`config.mk`:
```
export PLATFORM = asap7
export DESIGN_NAME = cpu_run_controller
export DESIGN_NICKNAME = d
export VERILOG_FILES = /design/src/rtl/cpu_run_controller.sv
export SDC_FILE = /design/constraint.sdc
export NUM_CORES = 1
export LEC_CHECK = 0
export ABC_AREA = 0
export BUFFER_PORTS_ARGS = -buffer_cell BUFx4_ASAP7_75t_R
export CAP_MARGIN = 20
export CORE_AREA = 1 1 14.8 12.2
export CORNER = BC
export CTS_BUF_LIST = BUFx4_ASAP7_75t_R BUFx8_ASAP7_75t_R
export CTS_CLUSTER_SIZE = 12
export DETAILED_ROUTE_END_ITERATION = 16
export DIE_AREA = 0 0 15.8 13.2
export GPL_TIMING_DRIVEN = 1
export MAX_ROUTING_LAYER = M5
export PLACE_DENSITY = 0.58
export SLEW_MARGIN = 15
export SYNTH_ARGS = -nofsm -noshare
export SYNTH_HDL_FRONTEND = slang
export SYNTH_SLANG_ARGS = --single-unit
```
`constraint.sdc`:
```
# times in ps, capacitances in fF
create_clock -name clk -period 230 [get_ports clk]
set_clock_uncertainty 10 [all_clocks]
set_input_delay 11.5 -clock clk [delete_from_list [all_inputs] [get_ports clk]]
set_output_delay 11.5 -clock clk [all_outputs]
set_load 1 [all_outputs]
```
`src/rtl/cpu_run_controller.sv`:
```
// cpu_run_controller: run sequencer for pipelined_cpu.
// Holds core reset, runs with a watchdog, counts cycles and retires.
module cpu_run_controller #(
  parameter int RESET_CYCLES = 2,
  parameter int MAX_CYCLES   = 50,
  parameter int CNT_W        = 16,
  parameter int RET_W        = 16
) (
  input  logic             clk,
  input  logic             reset,
  input  logic             restart,
  input  logic             core_halt,
  input  logic             core_retire,
  output logic             core_reset,
  output logic             running,
  output logic             done,
  output logic             timeout,
  output logic [CNT_W-1:0] cycle_count,
  output logic [RET_W-1:0] retire_count,
  output logic [1:0]       state
);

  typedef enum logic [1:0] {
    S_HOLD    = 2'd0,
    S_RUN     = 2'd1,
    S_HALTED  = 2'd2,
    S_TIMEOUT = 2'd3
  } state_e;

  localparam logic [CNT_W-1:0] HOLD_LAST =
    CNT_W'(RESET_CYCLES - 1);
  localparam logic [CNT_W-1:0] RUN_LAST =
    CNT_W'(MAX_CYCLES - 1);
  localparam logic [CNT_W-1:0] CNT_ONE = CNT_W'(1);
  localparam logic [RET_W-1:0] RET_ONE = RET_W'(1);

  state_e           state_q;
  state_e           state_d;
  logic [CNT_W-1:0] hold_q;
  logic             hold_end;
  logic             wd_end;

  assign hold_end = (hold_q == HOLD_LAST);
  assign wd_end   = (cycle_count == RUN_LAST);

  // state register
  always_ff @(posedge clk or negedge reset) begin
    if (!reset) begin
      state_q <= S_HOLD;
    end else begin
      state_q <= state_d;
    end
  end

  // next state; restart wins, halt beats watchdog
  always_comb begin
    state_d = state_q;
    if (restart) begin
      state_d = S_HOLD;
    end else begin
      unique case (state_q)
        S_HOLD: begin
          if (hold_end) state_d = S_RUN;
        end
        S_RUN: begin
          if (core_halt) state_d = S_HALTED;
          else if (wd_end) state_d = S_TIMEOUT;
        end
        S_HALTED:  state_d = S_HALTED;
        S_TIMEOUT: state_d = S_TIMEOUT;
      endcase
    end
  end

  // hold, cycle and retire counters, saturating
  always_ff @(posedge clk or negedge reset) begin
    if (!reset) begin
      hold_q       <= '0;
      cycle_count  <= '0;
      retire_count <= '0;
    end else if (restart) begin
      hold_q       <= '0;
      cycle_count  <= '0;
      retire_count <= '0;
    end else begin
      if (state_q == S_HOLD && hold_q != '1) begin
        hold_q <= hold_q + CNT_ONE;
      end
      if (state_q == S_RUN) begin
        if (cycle_count != '1) begin
          cycle_count <= cycle_count + CNT_ONE;
        end
        if (core_retire && retire_count != '1) begin
          retire_count <= retire_count + RET_ONE;
        end
      end
    end
  end

  assign core_reset = (state_q != S_RUN);
  assign running    = (state_q == S_RUN);
  assign done       = (state_q == S_HALTED);
  assign timeout    = (state_q == S_TIMEOUT);
  assign state      = state_q;

endmodule
```
* Word level (Yosys, flattened, before mapping)
Cells that the tools add are included.
** Storage, ports and cells
- Flip-flop bits (word level) :: 50
- Latch bits :: 0
- Memory bits (writable) :: 0
- Memory bits (read-only) :: 0
- Output and inout bits :: 38
- Memories kept :: 0
** Cells by class
- $add $sub $neg :: 3
- $mul :: 0
- Div/mod/pow operators :: 0
- Magnitude comparators :: 0
- Equality and inequality tests :: 11
- Shift operators :: 0
- Muxes and demuxes :: 13
- Bitwise operators :: 0
- Reductions and logical operators :: 10
** Operators with widths (count)
- $mux 16 :: 8
- $add 16x1->16 const B :: 3
- $ne 16x16->1 const B :: 3
- $eq 16x1->1 const B :: 1
- $eq 16x6->1 const B :: 1
- $mux 2 :: 4
- $pmux 2 s4 :: 1
- $reduce_bool 2->1 :: 4
- $reduce_and 2->1 :: 3
- $eq 2x2->1 const B :: 2
- $ne 4x3->1 const B :: 1
- $ne 3x3->1 const B :: 1
- $eq 2x1->1 const B :: 1
- $logic_and 1x1->1 :: 2
- $logic_not 2->1 :: 1
- $ne 2x1->1 const B :: 1

* Logic depth before layout (Yosys ltp)
Gate-level depths: netlist (run 1).
- Word-level depth :: 5
- Mapped depth :: 7
- Mapped depth without buffers :: 5

* Least setup slack after synthesis (run 1)
Ideal clock, no wire load.
- Path kind :: reg2reg
- From :: register hold_q[0]
- To :: register hold_q[10]
- Arrival :: 211.1 ps
- Required time :: 214.3 ps
- Slack :: 3.3 ps
- Stages on the path, launching flop included :: 7
- Period minus slack after synthesis :: 226.7 ps
- Cell sequence :: DFFASRHQNx1 > OR4x1 > BUFx6f > OR4x2 > OA211x2 > AND5x1 > OR3x2
** Between the ends
- Cells in the longest elaborated chain, start to end :: 3
- Elaborated cells on any way between the ends :: 6
** Ends and longest elaborated chain
- start, declared :: line 39 : logic [CNT_W-1:0] hold_q;
- start signal, assigned :: line 87 : hold_q <= hold_q + CNT_ONE;
- $add 16x1->16 / $ne 16x16->1 (equally long branches) :: line 87, 86
- $mux 16 / $logic_and 1x1->1 (equally long branches) :: line 86 : if (state_q == S_HOLD && hold_q != '1) begin
- $mux 16 / $reduce_bool 2->1 (equally long branches)
Parallel ways exist; a longest one is shown, timed or not. The select of a mux whose other input is x is not followed.
A chain may end at the register's enable or synchronous reset.

* Final worst setup path (run 1)
- From :: register hold_q[11]
- To :: register hold_q[10]
** Between the ends
- Cells in the longest elaborated chain, start to end :: 3
** Ends and longest elaborated chain (line)
- $ne 16x16->1 :: 86
- $logic_and 1x1->1 :: 86
- $reduce_bool 2->1 (no source line)
Every way passes these cells.

==> Flow_metrics.wiki, run 1 <==
{| class="wikitable"
! Metric !! Value
|-
| Outcome || finished clean
|-
| Routing usage on M3 || 0.106
|-
| DRC violation count after routing || 0
|-
| Unrepaired setup endpoints after global routing || false
|-
| Warnings from Yosys || 1
|-
| Net switching power || between 0.2 and 0.25 mW
|-
| Peak VDD IR || 2870 uV
|-
| Worst hold-check path type || primary input to flop
|-
| Synth unique cells || 29
|-
| Most common library cell in the layout ignoring fill and taps || INVx1
|-
| Critical path endpoint category || flop
|-
| Number of sinks handled by clock tree synthesis || 50
|-
| Fraction of final layout cells with drive strength greater than 1 || 0.354
|-
| DR pass1 iterations || 3
|-
| Post-detailed-route wirelength per cell || 1.84 um
|-
| Post-synthesis cell count || roughly 330
|-
| Maximum number of pins on one net before global-route repair || 51
|-
| GR Layer Usage M2 || 0.152
|-
| Via-to-Cell Ratio || between 6 and 7
|-
| Routed wire length || 989 um
|-
| Placed cell count || between 500 and 600
|-
| Critical path class || flop to flop
|-
| Post-synthesis average cell area || 0.136 sq um
|-
| Worst-path clk slew || between 20 and 25 ps
|-
| Total die area || between 200 and 250 sq um
|-
| First-pass GRT wire length || between 1500 and 2000 um
|-
| Leakage || 32.9 nW
|-
| Most used routing layer in global routing || M2
|-
| Placer congestion estimate || around 0.62
|-
| Data arrival, critical path || about 260 ps
|-
| Startpoint class of the critical path || flop
|-
| Initial detailed-routing violation count || 95
|-
| Final count of negative-setup-slack endpoints || 0
|-
| Remaining global-route overflow || 0
|-
| Final total negative setup slack || 0 ps
|-
| Core occupancy in the finished layout || 0.371
|-
| Total count of hold-check failures in the final report || 0
|-
| Design internal power || 0.344 mW
|-
| Clock tree from TritonCTS || built
|-
| Count of input and output buffers || 42
|-
| Combinational share of power || 0.303
|-
| Starting density of the core || 0.292
|-
| Power Density || between 9000 and 10000 mW/mm^2
|-
| Slew margin rel. || 0.437
|-
| Final cell count without fillers || approximately 540
|-
| Syn Std Cell Area || ~44 sq um
|-
| Share of total power consumed by net switching || 0.389
|-
| Die H || ~13 um
|-
| Number of pins with negative max-slew slack in the final report || 0
|-
| Area growth, synth to finish || 27.3%
|-
| Fraction of the cycle the final worst path needs || 0.971
|-
| Number of storage elements in the synthesis netlist || 50
|-
| Buffers inserted during post-CTS setup optimization || 0
|-
| Final net count || 459
|-
| Highest net fanout along the worst path || 7
|-
| Critical path data required time || 264 ps
|-
| Number of fill cells || roughly 800
|-
| Power share of the sequential group || 0.375
|-
| Chip Width || between 15 and 20 um
|-
| Least-Margin Pin Slew || about 180 ps
|-
| Placed wire-length estimate after detailed placement || 728 um
|-
| Number of nets still failing antenna checks after routing || 0
|-
| Via count of the first global-routing pass || approximately 3200
|-
| Achievable frequency || around 4.5 GHz
|-
| Clock Tree Buf Depth || 2
|-
| I/O Pins || 43
|-
| Clock network fraction of total power || 0.322
|-
| Global-route track usage on M4 || 0.0176
|-
| Via count of the routed design || around 3500
|-
| Number of placement rows || slightly above 40
|-
| Post-layout minimum cycle time || about 220 ps
|-
| Part of the Yosys area used for sequential elements || 0.426
|-
| Maximum level of the CTS H-tree || 2
|-
| # diodes || 0
|-
| Latest clock arrival within the worst-skew pair || roughly 45 ps
|-
| Placeable core area || approximately 150 sq um
|-
| Buffer type at the clock tree root || BUFx4
|-
| Number of max-cap violations || 0
|-
| Number of buffers created by CTS || 5
|-
| Most frequent cells in the layout || 54 x INVx1, 50 x DFFASRHQNx1, 50 x TIEHIx1
|-
| GR Util All Layers || 0.0761
|}
==> repair_timing <==
action,4_1_cts,5_1_grt
endpoints found under the hold margin,61,0
endpoints found under the setup margin,1,0
resized for setup,1,0
hold buffers,7,0
==> area by class of cell <==
| class | count | area (sq um) | share of cell area |
|---|---|---|---|
| flip-flops and latches | 50 | 19.0 | 0.335 |
| multi-input cells | 209 | 22.0 | 0.390 |
| inverters | 54 | 2.36 | 0.0418 |
| clock buffers | 6 | 0.612 | 0.0108 |
| well taps | 82 | 2.39 | 0.0423 |
| repair buffers | 84 | 7.86 | 0.139 |
| clock inverters | 2 | 0.160 | 0.00284 |
| tie cells | 50 | 2.19 | 0.0387 |
==> per-stage QoR <==
step / worst slack, ps / cell area (sq um) / power, mW / hold slack [ps]
after floorplan: 3.26 / 46.6 / 0.333 / -15.4
after global placement: 4.97 / 55.3 / 0.383 / 21.5
after detailed placement: 0.951 / 55.3 / 0.384 / 22.2
after CTS: 8.47 / 56.6 / 0.566 / 2.26
after global routing: 2.60 / 56.6 / 0.585 / 2.47
final: 6.60 / 56.6 / 0.562 / 4.00
==> power groups by stage <==
stage	Sequential, mW	Combinational [mW]	Clock [mW]
after CTS	0.211	0.170	0.185
after detailed placement	0.217	0.167	0
after global routing	0.212	0.179	0.195
after floorplan	0.219	0.114	0
after global placement	0.217	0.166	0
final	0.211	0.170	0.181
==> path summary, 6_finish.rpt <==
path,from,end,slack [ps],depth (start not counted)
max,hold_q[11],hold_q[10],7,5
min,core_halt,state[1],4,4
max reg2reg,hold_q[11],hold_q[10],7,5
min reg2reg,retire_count[15],retire_count[15],33,1
max in group asynchronous,reset,retire_count[14],160,3
min in group asynchronous,reset,retire_count[5],8,3
==> cells in the mapped netlist, drive strengths merged <==
library cell / number / area share
OR4: 23 / 0.053
OA21: 4 / 0.0092
OAI21: 7 / 0.018
BUF: 13 / 0.024
XNOR2: 16 / 0.058
NOR2: 14 / 0.028
NAND3: 1 / 0.0036
NAND2: 7 / 0.014
AOI211: 3 / 0.012
AND4: 15 / 0.035
AND3: 17 / 0.033
OR3: 24 / 0.048
AND2: 20 / 0.039
OR2: 11 / 0.023
OA211: 13 / 0.034
DFFASRHQN: 50 / 0.43
INV: 54 / 0.053
TIEHI: 1 / 0.00098
OR5: 2 / 0.0052
AND5: 8 / 0.021
AO21: 11 / 0.022
NOR3: 6 / 0.022
AOI21: 7 / 0.018
==> cell families (layout without fill, tap and decap cells) <==
| group | after synthesis | count (layout) | synth area share |
|---|---|---|---|
| XOR/XNOR | 16 | 16 | 0.0577 |
| flip-flops | 50 | 50 | 0.426 |
| other | 1 | 50 | 0.000984 |
| AO/OA/AOI/OAI | 45 | 45 | 0.113 |
| AND/OR/NAND/NOR | 148 | 148 | 0.324 |
| buffers and inverters | 67 | 146 | 0.0771 |
==> registers in the layout, summed over array words and instances (netlist names) <==
register      cells
retire_count     16
hold_q           16
cycle_count      16
state             2
==> per-layer routing <==
layer  wire length (um)  part of all wire
M6                    0                 0
M4                   81             0.082
M7                    0                 0
M5                   14             0.014
M3                  443              0.45
M2                  450              0.46
==> critical path, cell delays in order (launching register included) <==
cell and delay (ps):
DFFASRHQNx1 54, OR4x1 35, OR4x2 42, OA211x2 34, AND5x1 24, OR3x2 23
Note: power is estimated with default switching activity, not from simulation.
==> inputs of run 2 (changes only) <==
==> config.mk (replaced) <==
export PLATFORM = asap7
export DESIGN_NAME = cpu_run_controller
export DESIGN_NICKNAME = d
export VERILOG_FILES = /design/src/rtl/cpu_run_controller.sv
export SDC_FILE = /design/constraint.sdc
export NUM_CORES = 1
export LEC_CHECK = 0
export ABC_AREA = 1
export BUFFER_PORTS_ARGS = -buffer_cell BUFx4_ASAP7_75t_R
export CAP_MARGIN = 20
export CORE_AREA = 1 1 16.7 13.8
export CORNER = BC
export CTS_BUF_LIST = BUFx4_ASAP7_75t_R BUFx8_ASAP7_75t_R
export CTS_CLUSTER_SIZE = 12
export DETAILED_ROUTE_END_ITERATION = 16
export DIE_AREA = 0 0 17.7 14.8
export GPL_TIMING_DRIVEN = 1
export PLACE_DENSITY = 0.57
export SLEW_MARGIN = 15
export SYNTH_ARGS = -nofsm -noshare
export SYNTH_HDL_FRONTEND = slang
export SYNTH_SLANG_ARGS = --single-unit
==> run 2 against run 1 <==
Compared with the run above: total power up 62%; fmax up 1.5%; synthesized area up 31%; first-iteration DRC count down 55%; worst hold slack worse by 1.9 ps; clock power up 6%; critical path type unchanged.
==> Flow_metrics.wiki, run 2 <==
{| class="wikitable"
! Metric !! Value
|-
| Data arrival, critical path || between 200 and 250 ps
|-
| Number of max-cap violations || 0
|-
| Starting density of the core || 0.292
|-
| Syn Std Cell Area || roughly 58 sq um
|-
| Count of input and output buffers || 42
|-
| HP Start || core_halt
|-
| Total die area || 262 sq um
|-
| Maximum level of the CTS H-tree || 2
|-
| Die H || ~15 um
|-
| # diodes || 0
|-
| Peak VDD IR || just over 3000 uV
|-
| Outcome || finished clean
|-
| Placeable core area || about 200 sq um
|-
| Buffer type at the clock tree root || BUFx4
|-
| Number of fill cells || between 900 and 1000
|-
| Critical path class || flop to flop
|-
| Leakage || around 36 nW
|-
| Largest regs || cycle_count x16, hold_q x16, retire_count x16
|-
| Via count of the first global-routing pass || approximately 3800
|-
| Clock Tree Buf Depth || 2
|-
| Prevailing post-synth register cell || DFFASRHQNx1
|-
| Number of storage elements in the synthesis netlist || 50
|-
| GR Util All Layers || 0.0573
|-
| Number of buffers created by CTS || 5
|-
| Startpoint class of the critical path || flop
|-
| Top area cells in the synthesized netlist || DFFASRHQNx1 33%, NOR2x1 12%, NAND2x1 11%
|-
| Via-to-Cell Ratio || slightly above 6
|-
| Post-layout minimum cycle time || around 220 ps
|-
| Yosys top cell area share || 0.327
|-
| Highest net fanout along the worst path || 6
|-
| Most common library cell in the layout ignoring fill and taps || NOR2x1
|-
| Final Total Pwr || 0.913 mW
|-
| Critical path endpoint category || flop
|-
| Synth unique cells || 34
|-
| Critical path data required time || 252 ps
|-
| Core occupancy in the finished layout || 0.347
|-
| Power Density || about 13000 mW/mm^2
|-
| Area of combinational cells with multiple inputs || roughly 34 sq um
|-
| Dominant cell by count in the synthesized netlist || NOR2x1
|-
| Dominant cell type by area after synthesis || DFFASRHQNx1
|-
| I/O Pins || 43
|-
| Fraction of the cycle the final worst path needs || 0.957
|-
| Final total negative setup slack || 0 ps
|-
| Worst-path clk slew || roughly 22 ps
|-
| Number of sinks handled by clock tree synthesis || 50
|-
| Number of nets still failing antenna checks after routing || 0
|-
| Post-synthesis average cell area || between 0.1 and 0.15 sq um
|-
| Final net count || roughly 560
|-
| Worst hold-check path type || primary input to flop
|-
| DRC violation count after routing || 0
|-
| Ranking of synthesized cells by instance count || 78 x NOR2x1, 73 x NAND2x1, 59 x INVx1, 50 x DFFASRHQNx1
|-
| Warnings from Yosys || 1
|-
| Latest clock arrival within the worst-skew pair || about 45 ps
|-
| Chip Width || 17.7 um
|-
| Remaining global-route overflow || 0
|-
| Reg2Reg Launch Point || retire_count[5]
|-
| Via count of the routed design || roughly 4000
|-
| Post-detailed-route wirelength per cell || approximately 1.8 um
|-
| Launch point of the worst path || retire_count[5]
|-
| Achievable frequency || 4.54 GHz
|-
| Post-synthesis cell count || between 400 and 500
|-
| Fraction of final layout cells with drive strength greater than 1 || 0.252
|-
| Part of the Yosys area used for sequential elements || 0.327
|-
| Clock tree from TritonCTS || built
|-
| Most frequent cells in the layout || 78 x NOR2x1, 73 x NAND2x1, 59 x INVx1
|-
| Number of placement rows || 47
|-
| DR pass1 iterations || 4
|-
| Least-Margin Pin Slew || between 150 and 200 ps
|-
| Initial detailed-routing violation count || 43
|-
| Slew margin rel. || 0.448
|-
| Area taken by flip-flops and latches || between 15 and 20 sq um
|-
| Routed wire length || between 1000 and 1500 um
|-
| FFs w/ async S/R, synth || 1.00
|-
| First-pass GRT wire length || 1910 um
|-
| Final count of negative-setup-slack endpoints || 0
|-
| Placer congestion estimate || 0.544
|-
| Unrepaired setup endpoints after global routing || false
|-
| Placed wire-length estimate after detailed placement || about 880 um
|-
| Area growth, synth to finish || 18.9%
|-
| Total count of hold-check failures in the final report || 0
|-
| Maximum number of pins on one net before global-route repair || 51
|-
| Number of pins with negative max-slew slack in the final report || 0
|-
| Count of instances resized after the clock tree is built || 0
|}
-- run 2: final timing paths --
kind	end	depth (start not counted)	slack, ps
setup / recovery	retire_count[14]	8	10
hold / removal	state[1]	5	2
setup reg to reg	retire_count[14]	8	10
hold reg to reg	hold_q[0]	1	35
max in group asynchronous	hold_q[2]	3	159
min in group asynchronous	cycle_count[10]	3	17
-- run 2: area by class of cell --
cell class,count,share of cell area
Multi-Input combinational cell,313,0.497
Sequential cell,50,0.275
Timing Repair Buffer,73,0.101
Inverter,65,0.0439
Tap cell,94,0.0397
Tie cell,50,0.0317
Clock buffer,7,0.0114
Clock inverter,1,0.000845
-- run 2: where the power goes --
part	switching, mW	internal (mW)	leakage (nW)	total, mW
registers	0.0389	0.239	5.08	0.278
logic	0.267	0.175	30.2	0.442
clock network	0.109	0.0836	0.641	0.192
total	0.415	0.498	35.9	0.913
-- run 2: stage by stage --
step                worst slack, ps  area (sq um)  hold WS [ps]  std cells
floorplan                      14.3          60.2         -15.4        490
global placement               15.2          67.6          24.2        637
detailed placement             15.1          67.6          24.0        637
CTS                            11.0          69.0         0.924        653
global route                   2.97          69.0          1.39        653
finish                         9.90          69.0          2.07        653
-- run 2: layer usage --
layer / routed length [um] / share of wire / track usage / vias up
M7: 0 / 0 / 0 / -
M6: 0 / 0 / 0 / 0
M5: 34 / 0.029 / 0.0164 / 0
M4: 66 / 0.057 / 0.0159 / 40
M3: 564 / 0.48 / 0.115 / 140
M2: 500 / 0.43 / 0.131 / 2271
M1: - / - / - / 1548
-- run 2: kinds of logic after synthesis --
group	after synthesis	synth area share
compound gates	73	0.148
xor+xnor	23	0.0636
buf+inv	77	0.0816
flops	50	0.327
other cells	1	0.000754
simple gates	217	0.379
-- run 2: timing repair --
item,4_1_cts,5_1_grt
hold endpoints to repair,62,0
hold buffers,8,0
setup buffers,0,0
-- run 2: critical path, stage by stage (launching register included) --
cell	delay [ps]
DFFASRHQNx1	53
NOR2x1	17
NAND2x1	17
NOR2x1	18
NAND2x2	14
OAI21x1	29
BUFx3	27
NAND3x1	9
NAND2x1	10
==> inputs of run 3 (changes only) <==
--- a/config.mk
+++ b/config.mk
@@ -15,7 +15,8 @@
 export DETAILED_ROUTE_END_ITERATION = 16
 export DIE_AREA = 0 0 17.7 14.8
 export GPL_TIMING_DRIVEN = 1
-export PLACE_DENSITY = 0.57
+export PLACE_DENSITY = 0.44
+export RECOVER_POWER = 100
 export SLEW_MARGIN = 15
 export SYNTH_ARGS = -nofsm -noshare
 export SYNTH_HDL_FRONTEND = slang
==> constraint.sdc (replaced) <==
# times in ps, capacitances in fF
create_clock -name clk -period 231 [get_ports clk]
set_clock_uncertainty 10 [all_clocks]
set_input_delay 11.55 -clock clk [delete_from_list [all_inputs] [get_ports clk]]
set_output_delay 11.55 -clock clk [all_outputs]
set_load 1 [all_outputs]
==> run 3 against run 2 <==
Compared with the run above: cell area shrank 1.1%; global-route usage increased by 0.095 points; register-to-register slack better by 2 ps; die area unchanged; critical endpoint is now hold_q[9]; final cell count fell by 0.31%; worst hold slack worse by 0.26 ps; critical path type unchanged; critical path depth decreased by 2; via count is 3.9% lower; sequential power barely moved; total power decreased by 3.1%.
==> Flow_metrics.wiki, run 3 (synthesized netlist as in run 2, its figures left out) <==
{| class="wikitable"
! Metric !! Value
|-
| Outcome || finished clean
|-
| Peak VDD IR || about 3300 uV
|-
| Number of sinks handled by clock tree synthesis || 50
|-
| DR pass1 iterations || 3
|-
| Critical path endpoint category || flop
|-
| Least-Margin Pin Slew || around 180 ps
|-
| Largest regs || cycle_count x16, hold_q x16, retire_count x16
|-
| Number of pins with negative max-slew slack in the final report || 0
|-
| Number of max-cap violations || 0
|-
| Worst hold-check path type || primary input to flop
|-
| Remaining global-route overflow || 0
|-
| Placeable core area || around 200 sq um
|-
| Buffer type at the clock tree root || BUFx4
|-
| HP Start || restart
|-
| Chip Width || between 15 and 20 um
|-
| Via-to-Cell Ratio || between 5 and 6
|-
| Number of nets still failing antenna checks after routing || 0
|-
| Power Density || 13000 mW/mm^2
|-
| Post-detailed-route wirelength per cell || 1.82 um
|-
| Reg2Reg Launch Point || hold_q[0]
|-
| Placer congestion estimate || between 0.5 and 0.6
|-
| Unrepaired setup endpoints after global routing || false
|-
| M4 WL || approximately 53 um
|-
| Clock Tree Buf Depth || 2
|-
| Via count of the first global-routing pass || around 3700
|-
| Final total negative setup slack || 0 ps
|-
| Pre-CTS worst setup slack || between 15 and 20 ps
|-
| M2 WL || approximately 550 um
|-
| Final net count || roughly 560
|-
| Maximum level of the CTS H-tree || 2
|-
| Initial detailed-routing violation count || slightly above 90
|-
| Number of buffers created by CTS || 5
|-
| GR Util All Layers || 0.0582
|-
| Final worst slack || 11.8 ps
|-
| Instance area at placement || between 60 and 70 sq um
|-
| Fraction of the cycle the final worst path needs || 0.949
|-
| Leakage || 35.0 nW
|-
| Total count of hold-check failures in the final report || 0
|-
| Final Total Pwr || approximately 0.9 mW
|-
| Area growth, synth to finish || 17.6%
|-
| Starting density of the core || 0.292
|-
| Routed wire length || roughly 1200 um
|-
| Achievable frequency || 4.56 GHz
|-
| I/O Pins || 43
|-
| Most common library cell in the layout ignoring fill and taps || NOR2x1
|-
| Fraction of final layout cells with drive strength greater than 1 || 0.241
|-
| Most frequent cells in the layout || 79 x NOR2x1, 74 x NAND2x1, 61 x INVx1
|-
| First-pass GRT wire length || 1920 um
|-
| Number of fill cells || between 1000 and 1500
|-
| Worst-path clk slew || between 20 and 25 ps
|-
| Number of placement rows || 47
|-
| M3 wire length || roughly 560 um
|-
| DRC violation count after routing || 0
|-
| Via count of the routed design || roughly 3800
|-
| Count of instances resized after the clock tree is built || 0
|-
| Final design area excluding fillers || approximately 68 sq um
|-
| Launch point of the worst path || hold_q[0]
|-
| Final count of negative-setup-slack endpoints || 0
|-
| Clock tree from TritonCTS || built
|-
| Critical path class || flop to flop
|-
| Startpoint class of the critical path || flop
|-
| Data arrival, critical path || approximately 240 ps
|-
| Latest clock arrival within the worst-skew pair || 46 ps
|-
| Highest net fanout along the worst path || 6
|-
| Critical path data required time || around 250 ps
|-
| # diodes || 0
|-
| Count of input and output buffers || 42
|-
| Maximum number of pins on one net before global-route repair || ~50
|-
| Placed wire-length estimate after detailed placement || ~900 um
|-
| Total die area || around 260 sq um
|-
| Post-layout minimum cycle time || ~220 ps
|-
| Slew margin rel. || 0.427
|-
| Die H || 14.8 um
|}
[run 3: changes by cell type in the layout (fill, tap and decap cells not counted)]
cell,delta
BUFx3,-13
INVx1,+2
INVx2,-2
BUFx2,+12
BUFx8,-1
INVx5,+1
NOR2x1,+1
NOR3x1,+1
NOR2x2,-1
NAND2x1,+1
BUFx6f,-1
NOR3x2,-1
NAND2x2,-1
[run 3: worst max-delay path: stages (launching register included)]
cell         delay (ps)
DFFASRHQNx1          56
NOR2x2               21
NAND2x2              23
NOR2x1               31
NAND2x1              26
XOR2x2               26
OAI21x1               8
[run 3: metrics by stage]
step / instances / util / hold slack, ps
finish: 651 / 0.343 / 1.81
global route: 651 / 0.343 / 2.27
CTS: 651 / 0.346 / 1.37
detailed placement: 637 / 0.340 / 23.6
global placement: 637 / 0.340 / 23.0
floorplan: 490 / - / -15.4
[run 3: routing by layer]
layer | part of all wire | track usage
M6 | 0 | 0
M7 | 0 | 0
M2 | 0.46 | 0.142
M4 | 0.045 | 0.0140
M5 | 0.025 | 0.0151
M3 | 0.47 | 0.112
[run 3: what timing repair did]
item	in CTS	in global routing
setup buffers	0	0
hold buffers	6	0
endpoints found under the setup margin	0	0
endpoints found under the hold margin	66	0
[run 3: layout make-up]
type / instances / area, sq um / area share
Tap cell: 94 / 2.74 / 0.0402
Clock buffer: 6 / 0.612 / 0.00897
Sequential cell: 50 / 19.0 / 0.278
Clock inverter: 2 / 0.160 / 0.00235
Timing Repair Buffer: 71 / 6.53 / 0.0957
Inverter: 65 / 3.00 / 0.0440
Tie cell: 50 / 2.19 / 0.0320
Multi-Input combinational cell: 313 / 34.1 / 0.499
[run 3: power breakdown]
group / leakage [nW] / internal, mW / switching, mW
Combinational: 29.4 / 0.163 / 0.259
Sequential: 5.08 / 0.238 / 0.0408
Clock: 0.571 / 0.0677 / 0.117
[run 3: final timing paths]
path                                    end  slack (ps)  cells past startpoint
setup reg to reg                  hold_q[9]          12                      6
max in group asynchronous   cycle_count[12]         157                      3
min in group asynchronous  retire_count[12]          16                      3
hold / removal                     state[1]           2                      5
hold reg to reg             cycle_count[15]          36                      1
setup / recovery                  hold_q[9]          12                      6
